The PDK used here is IHP SG13G2 with a modified .lib file: the timing, capacitance and power values were changed, while the .lef, .gds and wire RC files are unchanged. All results below are for the modified .lib, and differ from what the original PDK gives.

===== src/rtl/phy_tx_recirc_ctrl_pkg.sv =====
// ----------------------------------------------------------------------------
// phy_tx_recirc_ctrl_pkg
//   Shared definitions for the phy_tx recirculator controller: FSM state
//   encodings, recirculator lane count, default timing parameters and the
//   saturating accumulator helper used by the optional statistics counter
//   (enabled with `define PHY_TX_RECIRC_STATS_EN).
// ----------------------------------------------------------------------------
package phy_tx_recirc_ctrl_pkg;

    // Encodings are visible on the state output, so they are fixed values.
    typedef enum logic [2:0] {
        ST_RESET  = 3'd0,
        ST_INIT   = 3'd1,
        ST_ACTIVE = 3'd2,
        ST_HOLD   = 3'd3,
        ST_ERROR  = 3'd4
    } state_e;

    localparam int unsigned RECIRC_LANES    = 4;
    localparam int unsigned WORDS_W         = 16;

    localparam int unsigned INIT_CYCLES_DEF = 16;
    localparam int unsigned MAX_HOLD_DEF    = 32;
    localparam int unsigned CNT_W_DEF       = 6;

    // Adds a small lane count to the word total, pinning at all-ones
    // instead of wrapping.
    function automatic logic [WORDS_W-1:0] sat_add_words(
        input logic [WORDS_W-1:0] acc,
        input logic [2:0]         inc
    );
        logic [WORDS_W:0] sum;
        sum = {1'b0, acc} + {{(WORDS_W-2){1'b0}}, inc};
        return sum[WORDS_W] ? {WORDS_W{1'b1}} : sum[WORDS_W-1:0];
    endfunction

endpackage


===== src/rtl/phy_tx_recirc_ctrl_popcount4.sv =====
// ----------------------------------------------------------------------------
// phy_tx_recirc_ctrl_popcount4
//   Combinational population count of the four recirculation valid bits.
//   Only compiled when PHY_TX_RECIRC_STATS_EN is defined, so the default
//   build carries no popcount logic at all.
// Ports
//   data_i   in  4  valid bits, one per recirculation lane
//   count_o  out 3  number of bits set in data_i (0..4)
// ----------------------------------------------------------------------------
`ifdef PHY_TX_RECIRC_STATS_EN
module phy_tx_recirc_ctrl_popcount4 (
    input  logic [3:0] data_i,
    output logic [2:0] count_o
);

    assign count_o = {2'b00, data_i[0]} + {2'b00, data_i[1]}
                   + {2'b00, data_i[2]} + {2'b00, data_i[3]};

endmodule
`endif


===== src/rtl/phy_tx_recirc_ctrl.sv =====
// ----------------------------------------------------------------------------
// phy_tx_recirc_ctrl
//   Controller for the phy_tx recirculator. Drives the idle select
//   (0 = lanes 0-3 go downstream, 1 = lanes are diverted to recirculation
//   outputs 4-7), sequences link bring-up, holds traffic in recirculation
//   while downstream is not ready and flags a stall that lasts too long.
//
//   Optional feature: `define PHY_TX_RECIRC_STATS_EN adds a saturating total
//   of recirculated words. Without it recirc_words is constant zero.
//
// Ports
//   clk           in   1      clock, all logic on posedge
//   reset_L       in   1      asynchronous reset, active-low
//   init          in   1      start/restart request (level)
//   ready_down    in   1      downstream can accept lanes 0-3 this cycle
//   valid_in      in   4      lane 0-3 valids from upper logic (monitor only)
//   recirc_valid  in   4      recirculator valid_out_4..7
//   idle          out  1      recirculate select, registered
//   state         out  3      current FSM state
//   hold_cnt      out  CNT_W  consecutive cycles spent in HOLD
//   stall_err     out  1      sticky stall error
//   recirc_words  out  16     recirculated-word total (stats build only)
// ----------------------------------------------------------------------------
module phy_tx_recirc_ctrl
    import phy_tx_recirc_ctrl_pkg::*;
#(
    parameter int unsigned INIT_CYCLES = INIT_CYCLES_DEF,
    parameter int unsigned MAX_HOLD    = MAX_HOLD_DEF,
    parameter int unsigned CNT_W       = CNT_W_DEF
) (
    input  logic                    clk,
    input  logic                    reset_L,
    input  logic                    init,
    input  logic                    ready_down,
    input  logic [RECIRC_LANES-1:0] valid_in,
    input  logic [RECIRC_LANES-1:0] recirc_valid,
    output logic                    idle,
    output logic [2:0]              state,
    output logic [CNT_W-1:0]        hold_cnt,
    output logic                    stall_err,
    output logic [WORDS_W-1:0]      recirc_words
);

    localparam logic [CNT_W-1:0] INIT_LAST = CNT_W'(INIT_CYCLES - 1);
    localparam logic [CNT_W-1:0] HOLD_MAX  = CNT_W'(MAX_HOLD);
    localparam logic [CNT_W-1:0] CNT_ONE   = CNT_W'(1);

    state_e           state_q, state_d;
    logic [CNT_W-1:0] init_cnt_q, init_cnt_d;
    logic [CNT_W-1:0] hold_cnt_q, hold_cnt_d;
    logic             stall_err_q, stall_err_d;
    logic             idle_q, idle_d;
    logic             init_prev_q;
    logic             init_rise;

    // ERROR only restarts on a fresh request, not on init held high.
    assign init_rise = init & ~init_prev_q;

    // ------------------------------------------------------------------------
    // Next-state and counter logic
    // ------------------------------------------------------------------------
    always_comb begin
        // NOTE: every target gets a default first so no path leaves it
        // unassigned, which would otherwise infer a latch.
        state_d     = state_q;
        init_cnt_d  = init_cnt_q;
        hold_cnt_d  = hold_cnt_q;
        stall_err_d = stall_err_q;

        case (state_q)
            ST_RESET: begin
                if (init) begin
                    state_d    = ST_INIT;
                    init_cnt_d = '0;
                end
            end

            ST_INIT: begin
                if (!init) begin
                    state_d    = ST_RESET;
                    init_cnt_d = '0;
                end else if (init_cnt_q == INIT_LAST) begin
                    init_cnt_d = '0;
                    if (ready_down) begin
                        state_d = ST_ACTIVE;
                    end else begin
                        state_d    = ST_HOLD;
                        hold_cnt_d = CNT_ONE;
                    end
                end else begin
                    init_cnt_d = init_cnt_q + CNT_ONE;
                end
            end

            ST_ACTIVE: begin
                if (!init) begin
                    state_d = ST_RESET;
                end else if (!ready_down) begin
                    state_d    = ST_HOLD;
                    hold_cnt_d = CNT_ONE;
                end
            end

            ST_HOLD: begin
                // init=0 beats everything; a returning ready_down beats the
                // error, so a stall that ends exactly at the limit is clean.
                if (!init) begin
                    state_d    = ST_RESET;
                    hold_cnt_d = '0;
                end else if (ready_down) begin
                    state_d    = ST_ACTIVE;
                    hold_cnt_d = '0;
                end else if (hold_cnt_q == HOLD_MAX) begin
                    state_d     = ST_ERROR;
                    stall_err_d = 1'b1;
                end else begin
                    hold_cnt_d = hold_cnt_q + CNT_ONE;
                end
            end

            ST_ERROR: begin
                // hold_cnt keeps showing the saturated stall length here.
                if (init_rise) begin
                    state_d     = ST_INIT;
                    init_cnt_d  = '0;
                    hold_cnt_d  = '0;
                    stall_err_d = 1'b0;
                end
            end

            default: begin
                state_d     = ST_RESET;
                init_cnt_d  = '0;
                hold_cnt_d  = '0;
                stall_err_d = 1'b0;
            end
        endcase

        // Decoded from the next state so idle moves on the same edge as state.
        idle_d = (state_d != ST_ACTIVE);
    end

    // ------------------------------------------------------------------------
    // State registers
    // ------------------------------------------------------------------------
    always_ff @(posedge clk or negedge reset_L) begin
        if (!reset_L) begin
            state_q     <= ST_RESET;
            init_cnt_q  <= '0;
            hold_cnt_q  <= '0;
            stall_err_q <= 1'b0;
            idle_q      <= 1'b1;
            init_prev_q <= 1'b0;
        end else begin
            // NOTE: non-blocking assignments so every register samples the
            // pre-edge values, independent of statement order.
            state_q     <= state_d;
            init_cnt_q  <= init_cnt_d;
            hold_cnt_q  <= hold_cnt_d;
            stall_err_q <= stall_err_d;
            idle_q      <= idle_d;
            init_prev_q <= init;
        end
    end

    assign idle      = idle_q;
    assign state     = state_q;
    assign hold_cnt  = hold_cnt_q;
    assign stall_err = stall_err_q;

    // ------------------------------------------------------------------------
    // Recirculated-word statistics
    // ------------------------------------------------------------------------
`ifdef PHY_TX_RECIRC_STATS_EN
    logic [2:0]         lanes_now;
    logic [WORDS_W-1:0] words_q, words_d;
    logic               words_clr;
    logic               unused_inputs;

    phy_tx_recirc_ctrl_popcount4 u_popcount4 (
        .data_i  (recirc_valid),
        .count_o (lanes_now)
    );

    // A new bring-up starts a fresh total.
    assign words_clr = (state_q == ST_RESET) && init;
    assign words_d   = words_clr ? '0 : sat_add_words(words_q, lanes_now);

    always_ff @(posedge clk or negedge reset_L) begin
        if (!reset_L) begin
            words_q <= '0;
        end else begin
            words_q <= words_d;
        end
    end

    assign recirc_words  = words_q;
    assign unused_inputs = ^valid_in;
`else
    logic unused_inputs;

    assign recirc_words  = '0;
    assign unused_inputs = ^{valid_in, recirc_valid};
`endif

endmodule

===== config.mk =====
export PLATFORM = ihp-sg13g2
export DESIGN_NAME = phy_tx_recirc_ctrl
export DESIGN_NICKNAME = d
export VERILOG_FILES = /design/src/rtl/phy_tx_recirc_ctrl_pkg.sv /design/src/rtl/phy_tx_recirc_ctrl_popcount4.sv /design/src/rtl/phy_tx_recirc_ctrl.sv
export SDC_FILE = /design/constraint.sdc
export NUM_CORES = 1
export LEC_CHECK = 0
export ABC_AREA = 1
export BUFFER_PORTS_ARGS = -buffer_cell sg13g2_buf_2
export CORE_UTILIZATION = 30
export DETAILED_ROUTE_END_ITERATION = 12
export GPL_TIMING_DRIVEN = 1
export LIB_FILES = /design/modified/sg13g2_stdcell_typ_1p20V_25C.lib
export SLEW_MARGIN = 10
export SYNTH_ARGS = -nofsm -noshare
export SYNTH_HDL_FRONTEND = slang
export SYNTH_HIERARCHICAL = 1
export SYNTH_SLANG_ARGS = --single-unit

===== constraint.sdc =====
create_clock -name clk -period 1.05 [get_ports clk]
set_input_delay 0.105 -clock clk [delete_from_list [all_inputs] [get_ports clk]]
set_output_delay 0.105 -clock clk [all_outputs]
set_load 0.02 [all_outputs]

===== ihp-sg13g2_excerpts/config.mk =====
# From ihp-sg13g2/config.mk (excerpt)
# A value set with ?= is a default, which the design's own settings replace.
export DONT_USE_CELLS += \
sg13g2_lgcp_1 \
sg13g2_sighold \
sg13g2_slgcp_1 \
sg13g2_dfrbp_2
export IO_PLACER_V ?= Metal2
export IO_PLACER_H ?= Metal3
export CORE_MARGIN ?= 17.5
export PLACE_DENSITY ?= 0.65
export MIN_ROUTING_LAYER    ?= Metal2
export MAX_ROUTING_LAYER    ?= Metal5

===== ihp-sg13g2_excerpts/tech.lef =====
# From ihp-sg13g2/lef/sg13g2_tech.lef (excerpt)
LAYER Metal2
  TYPE ROUTING ;
  DIRECTION VERTICAL ;
  PITCH 0.48 ;
  WIDTH 0.20 ;
END Metal2
LAYER Metal3
  TYPE ROUTING ;
  DIRECTION HORIZONTAL ;
  PITCH 0.42 ;
  WIDTH 0.20 ;
END Metal3
LAYER Metal4
  TYPE ROUTING ;
  DIRECTION VERTICAL ;
  PITCH 0.48 ;
  WIDTH 0.20 ;
END Metal4
LAYER Metal5
  TYPE ROUTING ;
  DIRECTION HORIZONTAL ;
  PITCH 0.42 ;
  WIDTH 0.20 ;
END Metal5
# From ihp-sg13g2/lef/sg13g2_stdcell.lef (excerpt)
SITE CoreSite
  CLASS CORE ;
  SIZE 0.48 BY 3.78 ;
END CoreSite

===== ihp-sg13g2_excerpts/setRC.tcl =====
# From ihp-sg13g2/setRC.tcl (excerpt)
# Resistance in kohm and capacitance in pF, per um of wire. Final timing uses extracted values instead.
set_layer_rc -layer Metal2 -resistance 2.53519E-03 -capacitance 1.69121E-04
set_layer_rc -layer Metal3 -resistance 1.54329E-03 -capacitance 1.82832E-04
set_layer_rc -layer Metal4 -resistance 6.31424E-04 -capacitance 1.66454E-04
set_layer_rc -layer Metal5 -resistance 6.84051E-04 -capacitance 8.57431E-05
set_wire_rc -signal -resistance 2.07259E-03 -capacitance 1.73072E-04
set_wire_rc -clock -resistance 2.48603E-03 -capacitance 1.44812E-04

===== ihp-sg13g2_excerpts/modified/cells.lib =====
/* modified .lib (not the original values) */
/* An excerpt, not the whole library; the values are the modified ones that the flow read. Cells:
   for some kinds of gate, the type with the most total area after synthesis of run 1. It also
   covers part of the worst setup path after layout of run 1. Some of that path's arcs have their
   delay table, with only the index points near the path's slews and loads. Further tables are
   examples, with their first few index points only. Everything else is left out. */
/* /design/modified/sg13g2_stdcell_typ_1p20V_25C.lib (modified) */
library (sg13g2_stdcell_typ_1p20V_25C) {
  delay_model : table_lookup;
  capacitive_load_unit (1,pf);
  leakage_power_unit : "1pW";
  time_unit : "1ns";
  voltage_unit : "1V";
  nom_voltage : 1.2;
  power_lut_template (POWER_7x7ds1) {
    variable_1 : input_transition_time;
    variable_2 : total_output_net_capacitance;
  }
  lu_table_template (TIMING_DELAY_7x7ds1) {
    variable_1 : input_net_transition;
    variable_2 : total_output_net_capacitance;
  }
  power_lut_template (passive_POWER_7x1ds1) {
    variable_1 : input_transition_time;
  }
  cell (sg13g2_a21oi_1) {
    area : 9.072;
    cell_leakage_power : 234.678;
    pin (Y) {
      direction : "output";
      function : "!((A1*A2)+B1)";
      timing () {
        related_pin : "A1";
        timing_sense : negative_unate;
        timing_type : combinational;
        cell_rise (TIMING_DELAY_7x7ds1) {
          index_1 ("0.0186, 0.0966, 0.174");
          index_2 ("0.001, 0.0234");
          values ( \
            "0.0384664, 0.146536", \
            "0.0595712, 0.173153", \
            "0.071124, 0.195531" \
          );
        }
      }
    }
    pin (A1) {
      direction : "input";
      capacitance : 0.00322489;
    }
    pin (A2) {
      direction : "input";
      capacitance : 0.00326295;
    }
    pin (B1) {
      direction : "input";
      capacitance : 0.00307977;
    }
  }
  cell (sg13g2_and2_1) {
    area : 9.072;
    cell_leakage_power : 328.888;
    pin (X) {
      direction : "output";
      function : "(A*B)";
      timing () {
        related_pin : "A";
        timing_sense : positive_unate;
        timing_type : combinational;
        cell_rise (TIMING_DELAY_7x7ds1) {
          index_1 ("0.0186, 0.0966");
          index_2 ("0.001, 0.0234");
          values ( \
            "0.0450823, 0.0918558", \
            "0.0669713, 0.114407" \
          );
        }
      }
    }
    pin (A) {
      direction : "input";
      capacitance : 0.00294937;
    }
    pin (B) {
      direction : "input";
      capacitance : 0.0029419;
    }
  }
  cell (sg13g2_buf_1) {
    area : 7.2576;
    cell_leakage_power : 222.84;
    pin (X) {
      direction : "output";
      function : "A";
      timing () {
        related_pin : "A";
        timing_sense : positive_unate;
        timing_type : combinational;
        cell_rise (TIMING_DELAY_7x7ds1) {
          index_1 ("0.0186, 0.0966, 0.174");
          index_2 ("0.001, 0.0234, 0.039");
          values ( \
            "0.0442338, 0.10263, 0.141413", \
            "0.0738471, 0.132813, 0.171659", \
            "0.0923713, 0.151993, 0.190765" \
          );
        }
      }
    }
    pin (A) {
      direction : "input";
      capacitance : 0.00187861;
    }
  }
  cell (sg13g2_dfrbpq_1) {
    area : 48.9888;
    cell_leakage_power : 913.824;
    pin (Q) {
      direction : "output";
      function : "IQ";
      timing () {
        related_pin : "CLK";
        timing_sense : non_unate;
        timing_type : rising_edge;
        cell_rise (TIMING_DELAY_7x7ds1) {
          index_1 ("0.0186, 0.0966");
          index_2 ("0.039, 0.0648");
          values ( \
            "0.3099, 0.393988", \
            "0.354667, 0.438336" \
          );
        }
      }
    }
    pin (CLK) {
      direction : "input";
      capacitance : 0.00299125;
      internal_power () {
        rise_power (passive_POWER_7x1ds1) {
          index_1 ("0.0186, 0.0966");
          values ( \
            "0.0124829, 0.0120464" \
          );
        }
      }
    }
    pin (D) {
      direction : "input";
      capacitance : 0.00153319;
    }
    pin (RESET_B) {
      direction : "input";
      capacitance : 0.00549359;
    }
    ff (IQ,IQN) {
      clear : "RESET_B'";
      clocked_on : "CLK";
      next_state : "D";
    }
  }
  cell (sg13g2_inv_1) {
    area : 5.4432;
    cell_leakage_power : 175.149;
    pin (Y) {
      direction : "output";
      function : "!(A)";
    }
    pin (A) {
      direction : "input";
      capacitance : 0.00243733;
    }
  }
  cell (sg13g2_inv_2) {
    area : 7.2576;
    pin (Y) {
      direction : "output";
      function : "!(A)";
      timing () {
        related_pin : "A";
        timing_sense : negative_unate;
        timing_type : combinational;
        cell_fall (TIMING_DELAY_7x7ds1) {
          index_1 ("0.0186, 0.0966, 0.174");
          index_2 ("0.001, 0.0468");
          values ( \
            "0.018341, 0.0759669", \
            "0.0362712, 0.124284", \
            "0.0455399, 0.160261" \
          );
        }
      }
    }
    pin (A) {
      direction : "input";
      capacitance : 0.00482365;
    }
  }
  cell (sg13g2_inv_4) {
    area : 10.8864;
    pin (Y) {
      direction : "output";
      function : "!(A)";
      timing () {
        related_pin : "A";
        timing_sense : negative_unate;
        timing_type : combinational;
        cell_fall (TIMING_DELAY_7x7ds1) {
          index_1 ("0.174, 0.3294");
          index_2 ("0.001, 0.0936");
          values ( \
            "0.0423299, 0.160725", \
            "0.0528461, 0.214602" \
          );
        }
      }
    }
    pin (A) {
      direction : "input";
      capacitance : 0.00953793;
    }
  }
  cell (sg13g2_nand2_1) {
    area : 7.2576;
    cell_leakage_power : 120.243;
    pin (Y) {
      direction : "output";
      function : "!(A*B)";
      timing () {
        related_pin : "A";
        timing_sense : negative_unate;
        timing_type : combinational;
        cell_fall (TIMING_DELAY_7x7ds1) {
          index_1 ("0.0186, 0.0966, 0.174");
          index_2 ("0.001, 0.0234");
          values ( \
            "0.0217075, 0.0893822", \
            "0.0381105, 0.119231", \
            "0.0473563, 0.144863" \
          );
        }
      }
      internal_power () {
        related_pin : "B";
        rise_power (POWER_7x7ds1) {
          index_1 ("0.0186, 0.0966, 0.174");
          index_2 ("0.001, 0.0234, 0.039");
          values ( \
            "0.00268541, 0.00288852, 0.00285454", \
            "0.0024754, 0.00270112, 0.00270827", \
            "0.00263556, 0.00261622, 0.00266731" \
          );
        }
      }
    }
    pin (A) {
      direction : "input";
      capacitance : 0.0032611;
    }
    pin (B) {
      direction : "input";
      capacitance : 0.00336528;
    }
  }
  cell (sg13g2_nor2_1) {
    area : 7.2576;
    cell_leakage_power : 172.481;
    pin (Y) {
      direction : "output";
      function : "!(A+B)";
      timing () {
        related_pin : "B";
        timing_sense : negative_unate;
        timing_type : combinational;
        cell_rise (TIMING_DELAY_7x7ds1) {
          index_1 ("0.0186, 0.0966");
          index_2 ("0.001, 0.0234, 0.039");
          values ( \
            "0.0244562, 0.11584, 0.178004", \
            "0.0402396, 0.1402, 0.202433" \
          );
        }
      }
      internal_power () {
        related_pin : "B";
        rise_power (POWER_7x7ds1) {
          index_1 ("0.0186, 0.0966, 0.174");
          index_2 ("0.001, 0.0234, 0.039");
          values ( \
            "0.00279114, 0.00331319, 0.00331633", \
            "0.0026869, 0.0029967, 0.00304108", \
            "0.00287945, 0.00296906, 0.00299285" \
          );
        }
      }
    }
    pin (A) {
      direction : "input";
      capacitance : 0.00297987;
    }
    pin (B) {
      direction : "input";
      capacitance : 0.00286068;
    }
  }
  cell (sg13g2_o21ai_1) {
    area : 9.072;
    cell_leakage_power : 196.292;
    pin (Y) {
      direction : "output";
      function : "!((A1+A2)*B1)";
      timing () {
        related_pin : "A1";
        timing_sense : negative_unate;
        timing_type : combinational;
        cell_rise (TIMING_DELAY_7x7ds1) {
          index_1 ("0.0186, 0.0966");
          index_2 ("0.001, 0.0234, 0.039");
          values ( \
            "0.0574837, 0.192319, 0.284646", \
            "0.0819995, 0.220188, 0.312758" \
          );
        }
      }
    }
    pin (A1) {
      direction : "input";
      capacitance : 0.0030344;
    }
    pin (A2) {
      direction : "input";
      capacitance : 0.00300654;
    }
    pin (B1) {
      direction : "input";
      capacitance : 0.00288867;
    }
  }
  cell (sg13g2_tielo) {
    area : 7.2576;
    cell_leakage_power : 79.2518;
    pin (L_LO) {
      direction : "output";
      function : "0";
    }
  }
  cell (sg13g2_xor2_1) {
    area : 14.5152;
    cell_leakage_power : 438.016;
    pin (X) {
      direction : "output";
      function : "(A^B)";
      timing () {
        related_pin : "A";
        timing_sense : non_unate;
        timing_type : combinational;
        cell_rise (TIMING_DELAY_7x7ds1) {
          index_1 ("0.0186, 0.0966");
          index_2 ("0.001, 0.0234");
          values ( \
            "0.0687097, 0.22308", \
            "0.102187, 0.261807" \
          );
        }
      }
    }
    pin (A) {
      direction : "input";
      capacitance : 0.00591763;
    }
    pin (B) {
      direction : "input";
      capacitance : 0.00528968;
    }
  }
}

Results with the modified .lib:
# Use of the excerpt's cells after synthesis of run 1
# cell_type count area_um2
set synth_cell_usage {}
lappend synth_cell_usage {dfrbpq_1 18 881.8}
lappend synth_cell_usage {nor2_1 34 246.8}
lappend synth_cell_usage {nand2_1 28 203.2}
lappend synth_cell_usage {buf_1 16 116.1}
lappend synth_cell_usage {inv_1 12 65.3}
lappend synth_cell_usage {a21oi_1 7 63.5}
lappend synth_cell_usage {inv_2 5 36.3}
lappend synth_cell_usage {o21ai_1 3 27.2}
lappend synth_cell_usage {xor2_1 1 14.5}
lappend synth_cell_usage {inv_4 1 10.9}
lappend synth_cell_usage {and2_1 1 9.1}
lappend synth_cell_usage {tielo 1 7.3}
lappend synth_cell_usage {{types not in the excerpt (11)} 32 346.6}
lappend synth_cell_usage {{all cells} 159 2028.5}

# Cell delays on the worst setup path of the routed design of run 1
# With extracted wires. A load is pins plus wire; the timer also models wire resistance, so a delay can differ from the table's value at that load.
dict set report layout_path_start {
  path_type {reg2reg}
  launch_clk_at_ns 0.1628
}
# cell_type arc edges input_wire_delay_ns input_transition_ns output_load_pF arc_delay_ns
set layout_arcs {}
lappend layout_arcs {dfrbpq_1 {CLK -> Q} {rise -> rise} 0.0000 0.0378 0.0425 0.3316}
lappend layout_arcs {inv_4 {A -> Y} {rise -> fall} 0.0008 0.2072 0.0148 0.0635}
lappend layout_arcs {nand2_1 {A -> Y} {fall -> rise} 0.0001 0.0463 0.0089 0.0400}
lappend layout_arcs {inv_2 {A -> Y} {rise -> fall} 0.0000 0.0444 0.0151 0.0450}
lappend layout_arcs {nand2_1 {A -> Y} {fall -> rise} 0.0001 0.0344 0.0078 0.0344}
lappend layout_arcs {nor2b_1 {B_N -> Y} {rise -> rise} 0.0000 0.0341 0.0104 0.0923}
lappend layout_arcs {nand2_1 {A -> Y} {rise -> fall} 0.0001 0.0695 0.0036 0.0413}
lappend layout_arcs {nand2_1 {A -> Y} {fall -> rise} 0.0000 0.0297 0.0042 0.0254}
lappend layout_arcs {nand2_1 {A -> Y} {rise -> fall} 0.0000 0.0219 0.0059 0.0374}
lappend layout_arcs {nor2_1 {B -> Y} {fall -> rise} 0.0000 0.0331 0.0025 0.0337}
dict set report layout_path_end {
  arrival_ns 0.9086
  t_required_ns 1.0762
  slack_ns 0.1676
}

Results with the modified .lib:
==> results of run 1 <==
==> how the worst max path moves through the flow <==
stage / from / end / slack, ps / cells after the start
final: state[2] / idle / 170 / 9
after global routing: state[2] / idle / 60 / 9
after CTS: state[2] / idle / 160 / 9
after detailed placement: state[1] / hold_cnt[5] / 180 / 6
after global placement: state[2] / idle / 180 / 9
after floorplan: state[2] / idle / 220 / 9
==> per-layer routing <==
metal | wire length [um] | vias to the layer above | track usage [%]
Metal1 | - | 524 | -
Metal2 | 1720 | 359 | 8.40
Metal3 | 1520 | 9 | 6.14
Metal4 | 51 | 0 | 0.138
Metal5 | 0 | - | 0
==> Yosys cell counts <==
cell type  number  area (um2)
nand2b_1        3        27.2
nor2b_2         3        38.1
nor3_1          6        54.4
dfrbpq_1       18         882
a21oi_1         7        63.5
inv_2           5        36.3
nor2b_1         4        36.3
buf_1          16         116
nand4_1         1        10.9
inv_1          12        65.3
o21ai_1         3        27.2
xor2_1          1        14.5
nand2_2         2        21.8
nand2b_2        1        14.5
and2_1          1        9.07
nand3b_1        1        12.7
nor3_2          4        65.3
nand2_1        28         203
nor2_2          1        10.9
nor2_1         34         247
inv_4           1        10.9
nand3_1         6        54.4
tielo           1        7.26
==> sequential cells by signal, indices dropped and copies added, names as in the netlist <==
signal and cells:
init_cnt_q 6, idle 1, stall_err 1, state 3, init_prev_q 1, hold_cnt 6
==> final cells by class <==
class,instances,area (um2),area share (%)
multi-input cells,106,911,40.1
tie cells,16,116,5.11
flip-flops and latches,18,882,38.8
repair buffers,17,149,6.55
inverters,18,112,4.95
clock buffers,7,102,4.47
==> cell families (layout without fill, tap and decap cells) <==
group | Yosys count | in the layout | synth area share [%]
other | 1 | 16 | 0.358
buffers and inverters | 34 | 42 | 11.3
and+or+nand+nor | 95 | 95 | 39.7
xor gates and xnor gates | 1 | 1 | 0.716
AOI/OAI and AO/OA | 10 | 10 | 4.47
DFF | 18 | 18 | 43.5
==> stage by stage <==
step | worst slack [ps] | std cells | power, uW | utilization (%)
finish | 168 | 182 | 2050 | 35.1
global route | 60.7 | 182 | 2170 | 35.1
CTS | 157 | 182 | 2070 | 35.1
detailed placement | 184 | 175 | 1730 | 33.5
global placement | 181 | 175 | 1720 | 33.5
floorplan | 224 | 174 | 1620 | -
==> cell usage in the layout, fill, tap and decap left out, drive strengths merged <==
master and instances:
nor2 35, nand3 6, tielo 16, dfrbpq 18, nand2b 4, buf 24, o21ai 3, nor2b 7
nand3b 1, xor2 1, a21oi 7, nand4 1, inv 18, nand2 30, nor3 10, and2 1
==> where the power goes <==
part	switching [uW]	internal (uW)
sequential	69.8	1220
clock	163	180
combinational	247	174
total	480	1570
==> run summary, run 1 <==
After detailed routing, the total wire length is approximately 3300 um. The actual slew at the worst max-slew pin is 207 ps. The type of element capturing the critical path is a flop. By instance count, the cell type seen most on the critical path is nand2_1. The critical register-to-register path startpoint is state[2]. The total of fill cells in the finished design is roughly 440.

The final-stage net count is between 150 and 200. The floorplan die width is 117 um. Dividing the final minimum period by the clock period gives a little over four fifths.

The critical path goes through inv_4 > nand2_1 > inv_2 > nand2_1 > nor2b_1 > nand2_1 > nand2_1 > nand2_1 > nor2_1. The area growth from synthesis to final layout is 12.0%. The number of routed nets with antenna violations is 0. Counting I/O delays and the setup requirement, the final critical path takes about 900 ps. The number of I/O port buffers came out at 14.

Across all layers, the routed design uses slightly below 900 vias. The placed wire-length estimate after detailed placement came out at 2670 um. Pin placement for this block handled 39 I/O pins. In the final timing run, aggregate negative setup slack is 0 ps. Static timing analysis puts the maximum clock frequency at between 1000 and 1500 MHz.

The count of final max-slew check failures was 0. The register area share after synthesis is ~43%. The number of setup buffers added after CTS is 0.

The reported leakage power is between 0.3 and 0.4 uW. The total placed instance area is around 0.0022 mm2. The number of max-cap violations came out at 0. For the worst setup path, the data required time is around 1100 ps. The number of cells on the worst reg-to-reg path is 9. The instance count along the most critical hold path is 1. The aggregate global routing overflow is 0.

The count of final hold-check violations is 0. The startpoint of the worst hold path is init. The family of cells with the greatest summed delay on the critical path is flip-flops. After clock tree synthesis, the repair step resized 0 gates.

The core region is roughly 0.0065 mm2. The detail-routed via count per cell came out at just under 5. The first-pass iteration count of the detailed router is 3.

STA classifies the critical path startpoint as a flop. The number of clock sinks seen by CTS is 18. The average instance in the mapped netlist occupies roughly 13 um2. The average wire per cell in the routed design is 18.1 um. Counting along the longest clock path gives a buffer depth of 2. The largest fanout of any net on the critical path is 6.

The clock latency of the later-clocked register in the worst-skew pair is 160 ps. The iteration-0 DRC count of the detailed router is 46. During synthesis, Yosys emitted a total of 3 warnings. In this run the critical register-to-register path is captured at idle. Clock-pin slew was measured on the worst setup and hold paths at 40 ps.

The number of global-route vias before repair came out at roughly 970. The repair_antennas step left the layout with diodes totalling 0. The hold slack came out at approximately 62 ps. The number of rows in the core area came out at 21. The deepest level of the CTS H-tree is 2. The number of distinct library cells after synthesis is 23. In the routed design, unresolved DRC markers number 0. TritonCTS built the clock tree. The synthesized area came out at roughly 0.002 mm2. The routability congestion estimate is 0.490. The number of max-fanout violations in the final report is 0.

The peak supply drop came out at 6.46 mV. In this run, post-CTS hold repair placed 0 buffers. The global routing usage summed across all routing layers is between 3 and 4%. The buffer and inverter count on the worst path is 2. The area of the die came out at around 0.014 mm2.

The first global-routing pass estimated about 5500 um of wire. The arrival time at the worst endpoint is roughly 910 ps. The inserted tap cell count came out at 0.

The power density over cell area is ~900 mW/mm2. Setup violations remaining at the end of the flow were counted as 0. The initial antenna violation count is 0.

On the worst path, the slowest cell contributes a delay of ~330 ps. The min-delay analysis places its worst path in the category in -> reg. Setup repair after global routing left no endpoint under its margin. For hold timing, the worst endpoint is init_prev_q. Buffers inserted during clock tree synthesis total 5. The setup skew after layout is 3.91 ps. The share of layout cells above drive strength 1 came out at 20.9%. The worst register-to-register path has a setup slack of 170 ps. Counting flops and latches in the post-synthesis netlist gives 18. The synthesized instance count is roughly 160. The height of the die is roughly 120 um. For this design, the slowest cell found on the critical path is dfrbpq_1. Entering global routing, the biggest net connects 8 pins. The headroom to the max-slew limit is between 90 and 100%. The run finished with clean final reports. The worst setup path is of the reg -> reg kind. The cell sitting at the root of the clock tree is a buf_4. The final instance area came out at about 0.0023 mm2. The initial utilization of the core area, before any placement, comes to between 30% and 40%.
(Power assumes the default switching activity.)
==> inputs of run 2 (changes only) <==
Clock period 1.05 ns to 0.9 ns, I/O delays scaled along.
Results with the modified .lib:
==> run summary, run 2 (synthesized netlist as in run 1, its figures left out) <==
Outcome: completed (unchanged). The total CTS buffers is 5 (unchanged). The setup skew after layout came to 1.36 ps (was 3.91 ps). The total core area is 0.00648 mm2 (unchanged). The internal power is 1850 uW (was 1570 uW). The aggregate global routing overflow is 0 (unchanged). The headroom to the max-slew limit is 94.5% (was 91.7%). The inserted tap cell count is 0 (unchanged). The peak supply drop is 3.20 mV (was 6.46 mV). The via count came out at 912 (was 892).

The number of I/O port buffers is 14 (unchanged). The clock network power share is 16.7% (about the same). The cell repeated most along the worst path is nand2_1 (unchanged). The antenna diode count came out at 0 (unchanged). The initial antenna violation count is 0 (unchanged). The peak clock frequency supported by timing was 1230 MHz (was 1130 MHz). The net switching power came to 568 uW (was 480 uW). The deepest level of the CTS H-tree is 2 (unchanged). The portion of total power attributed to combinational logic was 20.9% (was 20.5%). The routed wire length was 3380 um (was 3290 um).

The number of clock sinks seen by CTS is 18 (unchanged). The master of the slowest instance on the critical path is dfrbpq_1 (unchanged). The global routing usage summed across all routing layers came out at 3.64% (was 3.60%). The clock latency of the later-clocked register in the worst-skew pair came out at 160 ps (about the same).

The area growth from synthesis to final layout came out at 14.8% (was 12.0%). The number of rows in the core area is 21 (unchanged). The first-pass iteration count of the detailed router is 3 (unchanged).

The final instance area is 0.00233 mm2 (was 0.00227 mm2). The number of routed nets with antenna violations was 0 (unchanged). The setup slack of the critical path after layout is 89.5 ps (was 168 ps). The number of top-level pins came out at 39 (unchanged).

The share of layout cells above drive strength 1 came to 23.4% (was 20.9%). Crit path cell chain: inv_2 > nor2_1 > nand2_1 > nor2b_2 > nor2b_1 > nor2b_1 > nand2_1 > nand2_1 > nand2_1 > nor2_1 (was inv_4 > nand2_1 > inv_2 > nand2_1 > nor2b_1 > nand2_1 > nand2_1 > nand2_1 > nor2_1). The arrival time at the worst endpoint is 840 ps (was 910 ps). The clock slew at the register clock pins of the worst setup and hold paths is 40 ps (about the same). The maximum clock path buffer count came to 2 (unchanged). The largest fanout of any net on the critical path is 4 (was 6).

The post-route clock period utilization is 90.1% (was 84.0%). The area of the die is 0.0137 mm2 (unchanged). The worst min-delay path class is in -> reg (unchanged).

The DRC violation count after routing came out at 0 (unchanged). The number of setup buffers added after CTS is 0 (unchanged). The switching part of the total came out at 23.5% (was 23.4%). The routability congestion estimate is 0.490 (about the same). The final critical delay including setup and external delays came out at 811 ps (was 882 ps).

The height of the die is 117 um (unchanged). The reported leakage power was 0.377 uW (was 0.381 uW). The CTS tree is built (unchanged).

The pre-CTS setup slack came out at 58.5 ps (was 184 ps). The count of final max-slew check failures is 0 (unchanged). The category of the most critical setup path is reg -> reg (unchanged). The number of global-route vias before repair is 974 (was 969). The detail-routed via count per cell came out at 4.85 (was 4.90). The buffer type at the clock tree root is buf_4 (unchanged). The power density over cell area is 1040 mW/mm2 (was 904 mW/mm2). The starting utilization of the core area came out at 31.3% (unchanged). The pin count of the biggest net entering global routing is 9 (was 8). The number of max-cap violations is 0 (unchanged). The count of final hold-check violations came out at 0 (unchanged). The total placed instance area was 0.00222 mm2 (was 0.00217 mm2). The placed wire-length estimate after detailed placement is 2730 um (was 2670 um). The number of gates resized after cts is 0 (unchanged).

The type of element capturing the critical path is a flop (unchanged). The area used by multi-input combinational logic is 914 um2 (was 911 um2). The number of hold-repair buffers added at the cts stage is 0 (unchanged). The actual slew at the worst max-slew pin came out at 138 ps (was 207 ps).

The iteration-0 DRC count of the detailed router was 50 (was 46). The floorplan die width was 117 um (unchanged). The total of fill cells in the finished design is 444 (was 441). The required arrival time at the worst endpoint is 930 ps (was 1080 ps). The global-route wire length before repair came out at 5570 um (was 5540 um). Leading cell types in the layout, fill and taps excluded: nor2_1 (34), nand2_1 (27), tielo (16), buf_2 (15), dfrbpq_1 (14) (was nor2_1 (34), nand2_1 (28), dfrbpq_1 (18), tielo (16), buf_2 (14)). The number of max-fanout violations in the final report is 0 (unchanged). The footprint of the flip-flops and latches is 889 um2 (was 882 um2). The sequential group share of total power is 62.4% (was 62.8%). The count of final setup violators came to 0 (unchanged). The most common cell after layout, fill and taps aside was nor2_1 (unchanged).

The average wire per cell in the routed design is 18.0 um (was 18.1 um). The delay contributed by the slowest stage of the critical path came out at 240 ps (was 330 ps). The final-stage net count came out at 200 (was 194). The startpoint type of the worst setup path is a flop (unchanged).
run 2: changes by cell type in the layout (fill, tap and decap cells not counted), sizes merged:
cell,change
buf,+6
run 2: critical path, delay by kind of cell, from the launching register on:
kind	cells	cell delay, ps
buffers and inverters	1	50
DFF	1	240
and+or+nand+nor	9	400
run 2: layer usage:
| metal | vias up | track usage (%) | wire length (um) |
|---|---|---|---|
| Metal2 | 372 | 8.89 | 1750 |
| Metal1 | 532 | - | - |
| Metal5 | - | 0 | 0 |
| Metal3 | 8 | 6.04 | 1570 |
| Metal4 | 0 | 0 | 55 |
run 2: area by class of cell:
| cell class | count | share of cell area (%) |
|---|---|---|
| repair buffers | 23 | 8.34 |
| tie cells | 16 | 4.99 |
| clock buffers | 7 | 4.36 |
| inverters | 18 | 4.83 |
| flip-flops and latches | 18 | 38.2 |
| multi-input cells | 106 | 39.3 |
run 2: worst paths after layout:
kind	from	to	depth (start not counted)	slack [ps]
min in group asynchronous	reset_L	init_cnt_q[3]	1	170
worst min-delay path	init	init_prev_q	1	50
worst max register to register	hold_cnt[5]	idle	10	90
max in group asynchronous	reset_L	stall_err	2	530
worst min register to register	stall_err	stall_err	2	310
worst max-delay path	hold_cnt[5]	idle	10	90
run 2: stage by stage:
stage                     setup TNS, ps  utilization, %  total power, uW  hold slack [ps]  instances
after global placement                0            34.2             2020              217        181
after global routing             -0.822            35.9             2550             47.0        188
after CTS                             0            35.8             2430             42.3        188
after detailed placement              0            34.2             2020              218        181
after floorplan                       0               -             1890              128        174
final                                 0            35.9             2420             52.7        188
run 2: power by group through the flow:
| stage | Sequential, uW | Clock, uW | Combinational, uW |
|---|---|---|---|
| 4_1_cts | 1500 | 421 | 508 |
| 6_report | 1510 | 403 | 505 |
| 3_3_place_gp | 1510 | 0 | 501 |
| 2_1_floorplan | 1550 | 0 | 344 |
| 5_1_grt | 1520 | 458 | 574 |
| 3_5_place_dp | 1510 | 0 | 508 |
==> inputs of run 3 (changes only) <==
Clock period 0.9 ns to 0.8 ns, I/O delays scaled along.
Results with the modified .lib:
==> run summary, run 3 (synthesized netlist as in run 1, its figures left out) <==
Setup repair after global routing could not meet its margin everywhere. The required arrival time at the worst endpoint is 820 ps (was 930 ps). The global-route wire length before repair was 5770 um (was 5570 um). The power density over cell area came out at 1130 mW/mm2 (was 1040 mW/mm2). The post-route clock period utilization is 98.0% (was 90.1%). The number of I/O port buffers is 14 (unchanged). The number of routed nets with antenna violations is 0 (unchanged). The most common cell after layout, fill and taps aside is nor2_1 (unchanged).

The number of global-route vias before repair is 1,029 (was 974). The maximum clock path buffer count is 2 (unchanged). The height of the die is 117 um (unchanged). The via count is 961 (was 912).

The detail-routed via count per cell is 4.69 (was 4.85). The total core area is 0.00648 mm2 (unchanged). The number of clock sinks seen by CTS came out at 18 (unchanged). The number of max-cap violations came out at 0 (unchanged). The initial antenna violation count came out at 0 (unchanged).

The routability congestion estimate came out at 0.484 (was 0.490). The number of max-fanout violations in the final report is 0 (unchanged). The total placed instance area came out at 0.00229 mm2 (was 0.00222 mm2). The wire length on Metal4 is 63 um (was 55 um). The deepest level of the CTS H-tree came out at 2 (unchanged). The final-stage net count came out at 216 (was 200). The largest fanout of any net on the critical path came out at 3 (was 4). The pin count of the biggest net entering global routing came to 9 (unchanged). The share of layout cells above drive strength 1 came to 29.3% (was 23.4%). The headroom to the max-slew limit is 94.9% (was 94.5%). The global routing usage summed across all routing layers came out at 3.83% (was 3.64%). The total CTS buffers came out at 5 (unchanged). The placed wire-length estimate after detailed placement came to 2830 um (was 2730 um). The routed length on Metal3 is 1460 um (was 1570 um). The DRC violation count after routing was 0 (unchanged).

The arrival time at the worst endpoint is 810 ps (was 840 ps). The starting utilization of the core area came out at 31.3% (unchanged). The final critical delay including setup and external delays came out at 784 ps (was 811 ps). The aggregate global routing overflow came out at 0 (unchanged).

The startpoint type of the worst setup path is a flop (unchanged). The count of final hold-check violations is 0 (unchanged). The iteration-0 DRC count of the detailed router was 26 (was 50). The placed cell count came to 190 (was 181). The average wire per cell in the routed design was 17.3 um (was 18.0 um). The first-pass iteration count of the detailed router is 4 (was 3). The area of the die came out at 0.0137 mm2 (unchanged).

The category of the most critical setup path is reg -> reg (unchanged). The buffer type at the clock tree root is buf_4 (unchanged). The clock latency of the later-clocked register in the worst-skew pair is 160 ps (about the same).

The antenna diode count came to 0 (unchanged). The number of rows in the core area is 21 (unchanged). The peak clock frequency supported by timing came out at 1280 MHz (was 1230 MHz). The number of top-level pins came out at 39 (unchanged).

The count of final setup violators is 0 (unchanged). The setup skew after layout came out at 5.97 ps (was 1.36 ps). The Metal2 routed wirelength after detailed routing is 2040 um (was 1750 um).

The area growth from synthesis to final layout came out at 23.3% (was 14.8%). The type of element capturing the critical path was a flop (unchanged). The CTS tree is built (unchanged). Outcome: completed (unchanged). The count of placed standard cells in the final layout, fillers left out is 205 (was 188). The floorplan die width came out at 117 um (unchanged). The inserted tap cell count is 0 (unchanged). The number of hold-repair buffers added at the cts stage came out at 0 (unchanged).

The reported leakage power came to 0.368 uW (was 0.377 uW). The count of final max-slew check failures came out at 0 (unchanged). The final instance area is 0.00250 mm2 (was 0.00233 mm2). The clock slew at the register clock pins of the worst setup and hold paths came out at 30 ps (was 40 ps). The routed wire length is 3560 um (was 3380 um). The worst min-delay path class is in -> reg (unchanged). The highest signal layer in the routed design is Metal4 (unchanged). The total of fill cells in the finished design came out at 440 (was 444).

The actual slew at the worst max-slew pin is 128 ps (was 138 ps). Leading cell types in the layout, fill and taps excluded: nor2_1 (30), nand2_1 (25), buf_2 (21), buf_1 (19), tielo (16) (was nor2_1 (34), nand2_1 (27), tielo (16), buf_2 (15), dfrbpq_1 (14)). The peak supply drop is 14.0 mV (was 3.20 mV).
-- run 3: final timing paths --
| path | slack (ps) | cells past startpoint | end | from |
|---|---|---|---|---|
| max | 20 | 7 | idle | init_cnt_q[2] |
| min | 40 | 1 | init_prev_q | init |
| max reg2reg | 20 | 7 | idle | init_cnt_q[2] |
| min reg2reg | 310 | 2 | stall_err | stall_err |
| max in group asynchronous | 460 | 2 | hold_cnt[1] | reset_L |
| min in group asynchronous | 170 | 1 | init_cnt_q[4] | reset_L |
-- run 3: cell type report --
class                      count  area, um2  area share, %
multi-input combinational    106        947           37.9
tie                           16        116           4.64
timing repair buffer          39        321           12.8
inverter                      18        122           4.86
clock buffer                   8        109           4.35
sequential                    18        887           35.5
-- run 3: what timing repair did --
item / 4_1_cts / 5_1_grt
pin swaps: 0 / 9
setup buffers: 0 / 7
gates cloned: 0 / 0
setup endpoints to repair: 2 / 14
gates resized for setup: 2 / 16
-- run 3: critical path, stage by stage (launching register included) --
cell	delay (ps)
dfrbpq_1	220
nand4_1	120
nor2b_2	60
buf_1	70
nand2_1	50
nand3_1	40
nand2_1	40
nor2_1	40
-- run 3: per-stage QoR --
step	setup WS, ps	power (uW)	hold WS (ps)	util, %	TNS, ps
final	16.2	2820	42.5	38.6	0
after global routing	-38.0	2980	32.3	38.6	-286
after CTS	1.19	2800	35.5	37.1	0
after detailed placement	6.48	2320	208	35.3	0
after global placement	14.9	2310	207	35.3	0
after floorplan	19.8	2130	118	-	0
-- run 3: metal layers --
metal | GRT usage, % | up-vias
Metal5 | 0 | -
Metal4 | 0 | 0
Metal3 | 5.93 | 11
Metal2 | 9.89 | 384
Metal1 | - | 566
-- run 3: power by group --
part	internal, uW	switching, uW
logic	293	401
registers	1600	54.9
clock network	247	218
total	2140	674
